--- src/rtl/dense_layer_if.sv ---
// Signal bundle for dense_layer: input stream, output stream, weight/bias port and status.
// The master side is the controller/stream source; the slave side is the layer itself.
interface dense_layer_if #(
  parameter int DATA_WIDTH = 16,
  parameter int ADDR_WIDTH = 5
);
  logic                  start;
  logic [DATA_WIDTH-1:0] data_in;
  logic                  valid_in;
  logic                  ready_in;
  logic [DATA_WIDTH-1:0] data_out;
  logic                  valid_out;
  logic                  ready_out;
  logic                  w_wr_en;
  logic [ADDR_WIDTH-1:0] w_addr;
  logic [DATA_WIDTH-1:0] w_data;
  logic                  busy;
  logic                  done;

  // Handshakes: a word moves on a rising clk edge where valid and ready are both high.
  // valid_out and data_out hold steady until that edge; ready_in never depends on valid_in.
  modport master (
    output start, data_in, valid_in, ready_out, w_wr_en, w_addr, w_data,
    input  ready_in, data_out, valid_out, busy, done
  );

  modport slave (
    input  start, data_in, valid_in, ready_out, w_wr_en, w_addr, w_data,
    output ready_in, data_out, valid_out, busy, done
  );
endinterface

--- src/rtl/dense_layer.sv ---
// Fully-connected layer: buffers IN_FEATURES Q8.8 inputs, then runs one shared MAC per
// output row (bias + dot product) and streams saturated Q8.8 results.
module dense_layer #(
  parameter int DATA_WIDTH   = 16,
  parameter int ACC_WIDTH    = 40,
  parameter int FRAC_BITS    = 8,
  parameter int IN_FEATURES  = 16,
  parameter int OUT_FEATURES = 1,
  parameter int ADDR_WIDTH   = $clog2(IN_FEATURES*OUT_FEATURES+OUT_FEATURES)
) (
  input  logic         clk,
  input  logic         rst,
  dense_layer_if.slave bus,
  output logic [2:0]   o_state
);
  localparam int NUM_W     = IN_FEATURES*OUT_FEATURES + OUT_FEATURES;
  localparam int BIAS_BASE = IN_FEATURES*OUT_FEATURES;
  localparam int IW = (IN_FEATURES > 1) ? $clog2(IN_FEATURES) : 1;
  localparam int JW = (OUT_FEATURES > 1) ? $clog2(OUT_FEATURES) : 1;
  localparam logic [IW-1:0]         I_LAST  = IW'(IN_FEATURES-1);
  localparam logic [JW-1:0]         J_LAST  = JW'(OUT_FEATURES-1);
  localparam logic [ADDR_WIDTH:0]   NUM_W_A = (ADDR_WIDTH+1)'(NUM_W);
  localparam logic signed [ACC_WIDTH-1:0] SAT_MAX = ACC_WIDTH'((2**(DATA_WIDTH-1))-1);
  localparam logic signed [ACC_WIDTH-1:0] SAT_MIN = -SAT_MAX - 1;

  typedef enum logic [2:0] {S_IDLE, S_LOAD, S_COMPUTE, S_OUTPUT, S_DONE} state_t;
  state_t r_state, w_next;

  logic signed [DATA_WIDTH-1:0] r_wmem [NUM_W];
  logic signed [DATA_WIDTH-1:0] r_buf  [IN_FEATURES];
  logic [IW-1:0]                r_i, r_k;
  logic [JW-1:0]                r_j;
  logic                         r_prime;
  logic signed [ACC_WIDTH-1:0]  r_acc;

  logic [ADDR_WIDTH-1:0]          w_widx, w_bidx;
  logic signed [DATA_WIDTH-1:0]   w_weight, w_bias, w_sat;
  logic signed [2*DATA_WIDTH-1:0] w_prod;
  logic signed [ACC_WIDTH-1:0]    w_prod_ext, w_bias_acc, w_shifted;
  logic                           w_wr_ok, w_valid_out;

  assign w_widx     = ADDR_WIDTH'(int'(r_j) * IN_FEATURES + int'(r_k));
  assign w_bidx     = ADDR_WIDTH'(BIAS_BASE + int'(r_j));
  assign w_weight   = r_wmem[w_widx];
  assign w_bias     = r_wmem[w_bidx];
  assign w_prod     = r_buf[r_k] * w_weight;
  assign w_prod_ext = {{(ACC_WIDTH-2*DATA_WIDTH){w_prod[2*DATA_WIDTH-1]}}, w_prod};
  // Bias is Q8.8; the accumulator holds Q.16 products, so align it by FRAC_BITS.
  assign w_bias_acc = {{(ACC_WIDTH-DATA_WIDTH){w_bias[DATA_WIDTH-1]}}, w_bias} << FRAC_BITS;
  assign w_shifted  = r_acc >>> FRAC_BITS;
  assign w_wr_ok    = (r_state == S_IDLE) && bus.w_wr_en && ({1'b0, bus.w_addr} < NUM_W_A);

  always_comb begin
    w_sat = w_shifted[DATA_WIDTH-1:0];
    if (w_shifted > SAT_MAX)      w_sat = {1'b0, {(DATA_WIDTH-1){1'b1}}};
    else if (w_shifted < SAT_MIN) w_sat = {1'b1, {(DATA_WIDTH-1){1'b0}}};
  end

  assign w_valid_out   = (r_state == S_OUTPUT);
  assign bus.valid_out = w_valid_out;
  assign bus.data_out  = w_valid_out ? w_sat : '0;
  assign bus.ready_in  = (r_state == S_LOAD);
  assign bus.busy      = (r_state == S_LOAD) || (r_state == S_COMPUTE) || (r_state == S_OUTPUT);
  assign bus.done      = (r_state == S_DONE);
  assign o_state       = r_state;

  always_ff @(posedge clk or posedge rst) begin
    if (rst) r_state <= S_IDLE;
    else     r_state <= w_next;
  end

  always_comb begin
    w_next = r_state;
    case (r_state)
      S_IDLE:    if (bus.start) w_next = S_LOAD;
      S_LOAD:    if (bus.valid_in && r_i == I_LAST) w_next = S_COMPUTE;
      S_COMPUTE: if (!r_prime && r_k == I_LAST) w_next = S_OUTPUT;
      S_OUTPUT:  if (bus.ready_out) w_next = (r_j == J_LAST) ? S_DONE : S_COMPUTE;
      S_DONE:    w_next = S_IDLE;
      default:   w_next = S_IDLE;
    endcase
  end

  // r_prime marks the extra cycle between rows that reloads the bias of the new row.
  always_ff @(posedge clk or posedge rst) begin
    if (rst) begin
      for (int n = 0; n < NUM_W; n++) r_wmem[n] <= '0;
      for (int n = 0; n < IN_FEATURES; n++) r_buf[n] <= '0;
      r_i     <= '0;
      r_j     <= '0;
      r_k     <= '0;
      r_prime <= 1'b0;
      r_acc   <= '0;
    end else begin
      case (r_state)
        S_IDLE: begin
          r_i     <= '0;
          r_j     <= '0;
          r_k     <= '0;
          r_prime <= 1'b0;
          if (w_wr_ok) r_wmem[bus.w_addr] <= bus.w_data;
        end
        S_LOAD: begin
          if (bus.valid_in) begin
            r_buf[r_i] <= bus.data_in;
            if (r_i == I_LAST) begin
              r_i   <= '0;
              r_k   <= '0;
              r_acc <= w_bias_acc;
            end else begin
              r_i <= r_i + 1'b1;
            end
          end
        end
        S_COMPUTE: begin
          if (r_prime) begin
            r_acc   <= w_bias_acc;
            r_prime <= 1'b0;
          end else begin
            r_acc <= r_acc + w_prod_ext;
            r_k   <= (r_k == I_LAST) ? '0 : r_k + 1'b1;
          end
        end
        S_OUTPUT: begin
          if (bus.ready_out && r_j != J_LAST) begin
            r_j     <= r_j + 1'b1;
            r_k     <= '0;
            r_prime <= 1'b1;
          end
        end
        default: ;
      endcase
    end
  end
endmodule

--- src/flat_wrapper.sv ---
// flat-port wrapper written by rule: the top's interface ports become plain ports
module dense_layer_flat 
#(
  parameter int DATA_WIDTH   = 16,
  parameter int ACC_WIDTH    = 40,
  parameter int FRAC_BITS    = 8,
  parameter int IN_FEATURES  = 16,
  parameter int OUT_FEATURES = 1,
  parameter int ADDR_WIDTH   = $clog2(IN_FEATURES*OUT_FEATURES+OUT_FEATURES)
)
  (clk, rst, o_state, bus_start, bus_data_in, bus_valid_in, bus_ready_out, bus_w_wr_en, bus_w_addr, bus_w_data, bus_ready_in, bus_data_out, bus_valid_out, bus_busy, bus_done);
  dense_layer_if #(.DATA_WIDTH(DATA_WIDTH), .ADDR_WIDTH(ADDR_WIDTH)) bus_i ();
  input  logic clk;
  input  logic rst;
  output logic [2:0] o_state;
  input wire logic [$bits(bus_i.start)-1:0] bus_start;
  input wire logic [$bits(bus_i.data_in)-1:0] bus_data_in;
  input wire logic [$bits(bus_i.valid_in)-1:0] bus_valid_in;
  input wire logic [$bits(bus_i.ready_out)-1:0] bus_ready_out;
  input wire logic [$bits(bus_i.w_wr_en)-1:0] bus_w_wr_en;
  input wire logic [$bits(bus_i.w_addr)-1:0] bus_w_addr;
  input wire logic [$bits(bus_i.w_data)-1:0] bus_w_data;
  output wire logic [$bits(bus_i.ready_in)-1:0] bus_ready_in;
  output wire logic [$bits(bus_i.data_out)-1:0] bus_data_out;
  output wire logic [$bits(bus_i.valid_out)-1:0] bus_valid_out;
  output wire logic [$bits(bus_i.busy)-1:0] bus_busy;
  output wire logic [$bits(bus_i.done)-1:0] bus_done;
  assign bus_i.start = bus_start;
  assign bus_i.data_in = bus_data_in;
  assign bus_i.valid_in = bus_valid_in;
  assign bus_i.ready_out = bus_ready_out;
  assign bus_i.w_wr_en = bus_w_wr_en;
  assign bus_i.w_addr = bus_w_addr;
  assign bus_i.w_data = bus_w_data;
  assign bus_ready_in = bus_i.ready_in;
  assign bus_data_out = bus_i.data_out;
  assign bus_valid_out = bus_i.valid_out;
  assign bus_busy = bus_i.busy;
  assign bus_done = bus_i.done;
  dense_layer #(.DATA_WIDTH(DATA_WIDTH), .ACC_WIDTH(ACC_WIDTH), .FRAC_BITS(FRAC_BITS), .IN_FEATURES(IN_FEATURES), .OUT_FEATURES(OUT_FEATURES), .ADDR_WIDTH(ADDR_WIDTH)) u_core (.clk(clk), .rst(rst), .bus(bus_i), .o_state(o_state));
endmodule
--- config.mk ---
export PLATFORM = ihp-sg13g2
export DESIGN_NAME = dense_layer_flat
export DESIGN_NICKNAME = d
export VERILOG_FILES = /design/src/rtl/dense_layer_if.sv /design/src/rtl/dense_layer.sv /design/src/flat_wrapper.sv
export SDC_FILE = /design/constraint.sdc
export NUM_CORES = 2
export LEC_CHECK = 0
export ABC_AREA = 1
export BUFFER_PORTS_ARGS = -buffer_cell sg13g2_buf_4
export CAP_MARGIN = 20
export CORE_ASPECT_RATIO = 1.1
export CORE_MARGIN = 25
export CORE_UTILIZATION = 58
export DETAILED_ROUTE_END_ITERATION = 7
export GPL_TIMING_DRIVEN = 0
export PLACE_DENSITY = 0.79
export SYNTH_ARGS = -nofsm -noshare
export SYNTH_HDL_FRONTEND = slang
export SYNTH_SLANG_ARGS = --single-unit
--- constraint.sdc ---
create_clock -name clk -period 13.1 [get_ports clk]
set_input_delay 2.62 -clock clk [delete_from_list [all_inputs] [get_ports clk]]
set_output_delay 2.62 -clock clk [all_outputs]
set_load 0.005 [all_outputs]
==> run summary <==
Worst EP required = 13.32 ns
min Tclk post-route = 8.543 ns
ant diodes = 0
fmax = 117.1 MHz
Final Hold Fails = 0
row count = 100
via/cell ratio = 6.796
IO Pins = 66
clock transition at the registers of the reported paths = 0.03 ns
fin crit share = 0.6522
worst slack at placement = 4.690 ns
initial antenna violation count = 0
post-detailed-routing wire length = 203400 um
Worst setup EP type = flop
Die Area = 0.1719 mm^2
post-synth cell types = 40
CP max FO = 8
clock buffer depth = 3
crit-path most repeated cell = buf_1
vias in the first global route = 38583
synth warn = 1
Final Slew Violations = 0
Mapped Cells = 5587
cell taking the most area after synthesis = dfrbpq_1
Netlist Area Pre-Place = 0.07711 mm^2
root buf cell = buf_16
starting density of the core = 0.5878
Initial DRT Pass Iterations = 6
area grow syn2layout = 10.49%
drt drc = 0
routability congestion estimate from global placement = 0.5009
grt total ovfl = 0
tap cell count = 0
DR iter-0 viols = 4082
global-route wire length before repair = 296000 um
die height = 432.4 um
filler instances = 6731
htree depth = 4
Wirelength per Cell = 33.19 um
die width = 397.6 um
critical path arrival = 8.77 ns
pins over their fanout limit = 1
Core Region = 0.1312 mm^2
Syn Nets = 5630
CTS buffer count = 90
register area share after synthesis = 0.3691
CP Launch Type = flop
status = finished with violations
latest clock arrival within the worst-skew pair = 0.35 ns
clk sinks = 581
Finish-stage setup viols = 0
final setup TNS = 0 ns
post-DP HPWL = 163100 um
largest net degree at the start of global routing = 17
NumNets Final = 6165
share of layout cells above drive strength 1 = 0.09040
CTS tree = built
Tot GR Track Use = 0.1494
antenna-violating nets left = 0
hold buffers post-CTS = 0
vias = 41643
Most used DFF post-synth = dfrbpq_1
CP Class = reg2reg
slack of the critical path = 4.557 ns
CP max stage cell = buf_1
failing checks = fanout limit
worst-margin pin slew = 0.7849 ns
max cap viols = 0
slew margin rel. = 0.6870
critical path's largest stage delay = 0.37 ns
flops & latches, synth = 581
Worst Hold Class = reg2reg
top cell type's share of synthesized area = 0.3691
Worst Skew = 0.01618 ns
Avg Cell Area, Syn = 13.80 um^2
RSZ-0062 raised after global routing = no
largest cells by area after synthesis = dfrbpq_1 (37%), nand2_1 (11%), o21ai_1 (9.8%)
Post-CTS Setup Repair Bufs = 0
PortBufs = 62
post-CTS sizing = 0
[critical path, delay by kind of cell (launching register included)]
kind,cells,cell delay (ns)
AO/OA/AOI/OAI,6,0.61
XOR/XNOR,5,0.85
buffers and inverters,28,5.06
flip-flops,1,0.28
AND/OR/NAND/NOR,18,1.58
[stage by stage]
| step | cells | instance area, um^2 | utilization | hold WS (ns) |
|---|---|---|---|---|
| 6_report | 6128 | 85200 | 0.6494 | 0.2868 |
| 5_1_grt | 6128 | 85200 | 0.6494 | 0.2924 |
| 4_1_cts | 6128 | 85200 | 0.6494 | 0.2862 |
| 3_5_place_dp | 6030 | 80770 | 0.6157 | 0.2789 |
| 3_3_place_gp | 5649 | 78010 | 0.5946 | 0.2747 |
| 2_1_floorplan | 5587 | 77110 | - | 0.2655 |
[cell type report]
cell class	count	area, um^2	share of cell area
multi-input cells	4255	40590	0.4764
flip-flops and latches	581	28460	0.3341
plain buffers	374	5741	0.06738
clock buffers	98	4424	0.05192
repair buffers	443	3665	0.04302
inverters	377	2313	0.02715
[cell usage after synthesis, types with 6 or more instances]
library cell / number
a22oi_1: 54
buf_2: 30
buf_1: 204
buf_16: 44
a21o_1: 80
a21oi_1: 325
nand2_2: 105
nor2_1: 348
inv_1: 340
a21oi_2: 13
xnor2_1: 403
inv_4: 16
nor2b_1: 120
nand3_1: 171
o21ai_1: 829
inv_8: 10
nand3b_1: 8
nand2b_1: 198
nor2_2: 34
nor2b_2: 9
nor3_1: 19
buf_8: 66
inv_2: 10
and2_1: 76
xor2_1: 262
buf_4: 30
dfrbpq_1: 581
nand4_1: 14
nor4_1: 15
nand2_1: 1133
a221oi_1: 6
nand2b_2: 18
[routing by layer]
layer,share of wire,global-route usage,wire length [um],up-vias
Metal1,-,-,-,19527
Metal2,0.45,0.3588,91830,19300
Metal3,0.41,0.2231,83170,2678
Metal4,0.13,0.02894,26630,138
Metal5,0.0088,0.002471,1795,-
[path summary, 6_finish.rpt]
check / from / end / slack [ns] / cells past startpoint
max: u_core.r_k[2] / u_core.r_acc[39] / 4.56 / 57
max in group asynchronous: rst / u_core.r_wmem[123] / 9.00 / 8
min in group asynchronous: rst / u_core.r_acc[28] / 3.09 / 4
min: u_core.r_buf[69] / u_core.r_buf[69] / 0.29 / 2
max reg2reg: u_core.r_k[2] / u_core.r_acc[39] / 4.56 / 57
min reg2reg: u_core.r_buf[69] / u_core.r_buf[69] / 0.29 / 2
[registers in the layout, summed over array words and instances (netlist names)]
name and flops:
u_core.r_i 4, u_core.r_wmem 272, u_core.o_state 3, u_core.r_k 4
u_core.r_acc 40, u_core.r_prime 1, u_core.r_j 1, u_core.r_buf 256
[cell families after synthesis]
kind of cell,count (synthesis),synth area share
xor+xnor,665,0.1252
flops,581,0.3691
simple gates,2283,0.2411
buf+inv,751,0.1045
compound gates,1307,0.1601
[placed cells by master, fill, tap and decap left out, types with 92 or more instances in the layout]
| cell | synthesis | routed |
|---|---|---|
| nor2_1 | 348 | 348 |
| nand2b_1 | 198 | 198 |
| a21oi_1 | 325 | 325 |
| nor2b_1 | 120 | 120 |
| nand2_1 | 1133 | 1133 |
| xor2_1 | 262 | 262 |
| xnor2_1 | 403 | 403 |
| buf_16 | 44 | 141 |
| o21ai_1 | 829 | 829 |
| buf_4 | 30 | 92 |
| inv_1 | 340 | 340 |
| buf_1 | 204 | 585 |
| nand2_2 | 105 | 105 |
| dfrbpq_1 | 581 | 581 |
| nand3_1 | 171 | 171 |
Power is not shown: default switching activity piles up to over one toggle a cycle in this logic, so the estimate is an artifact.
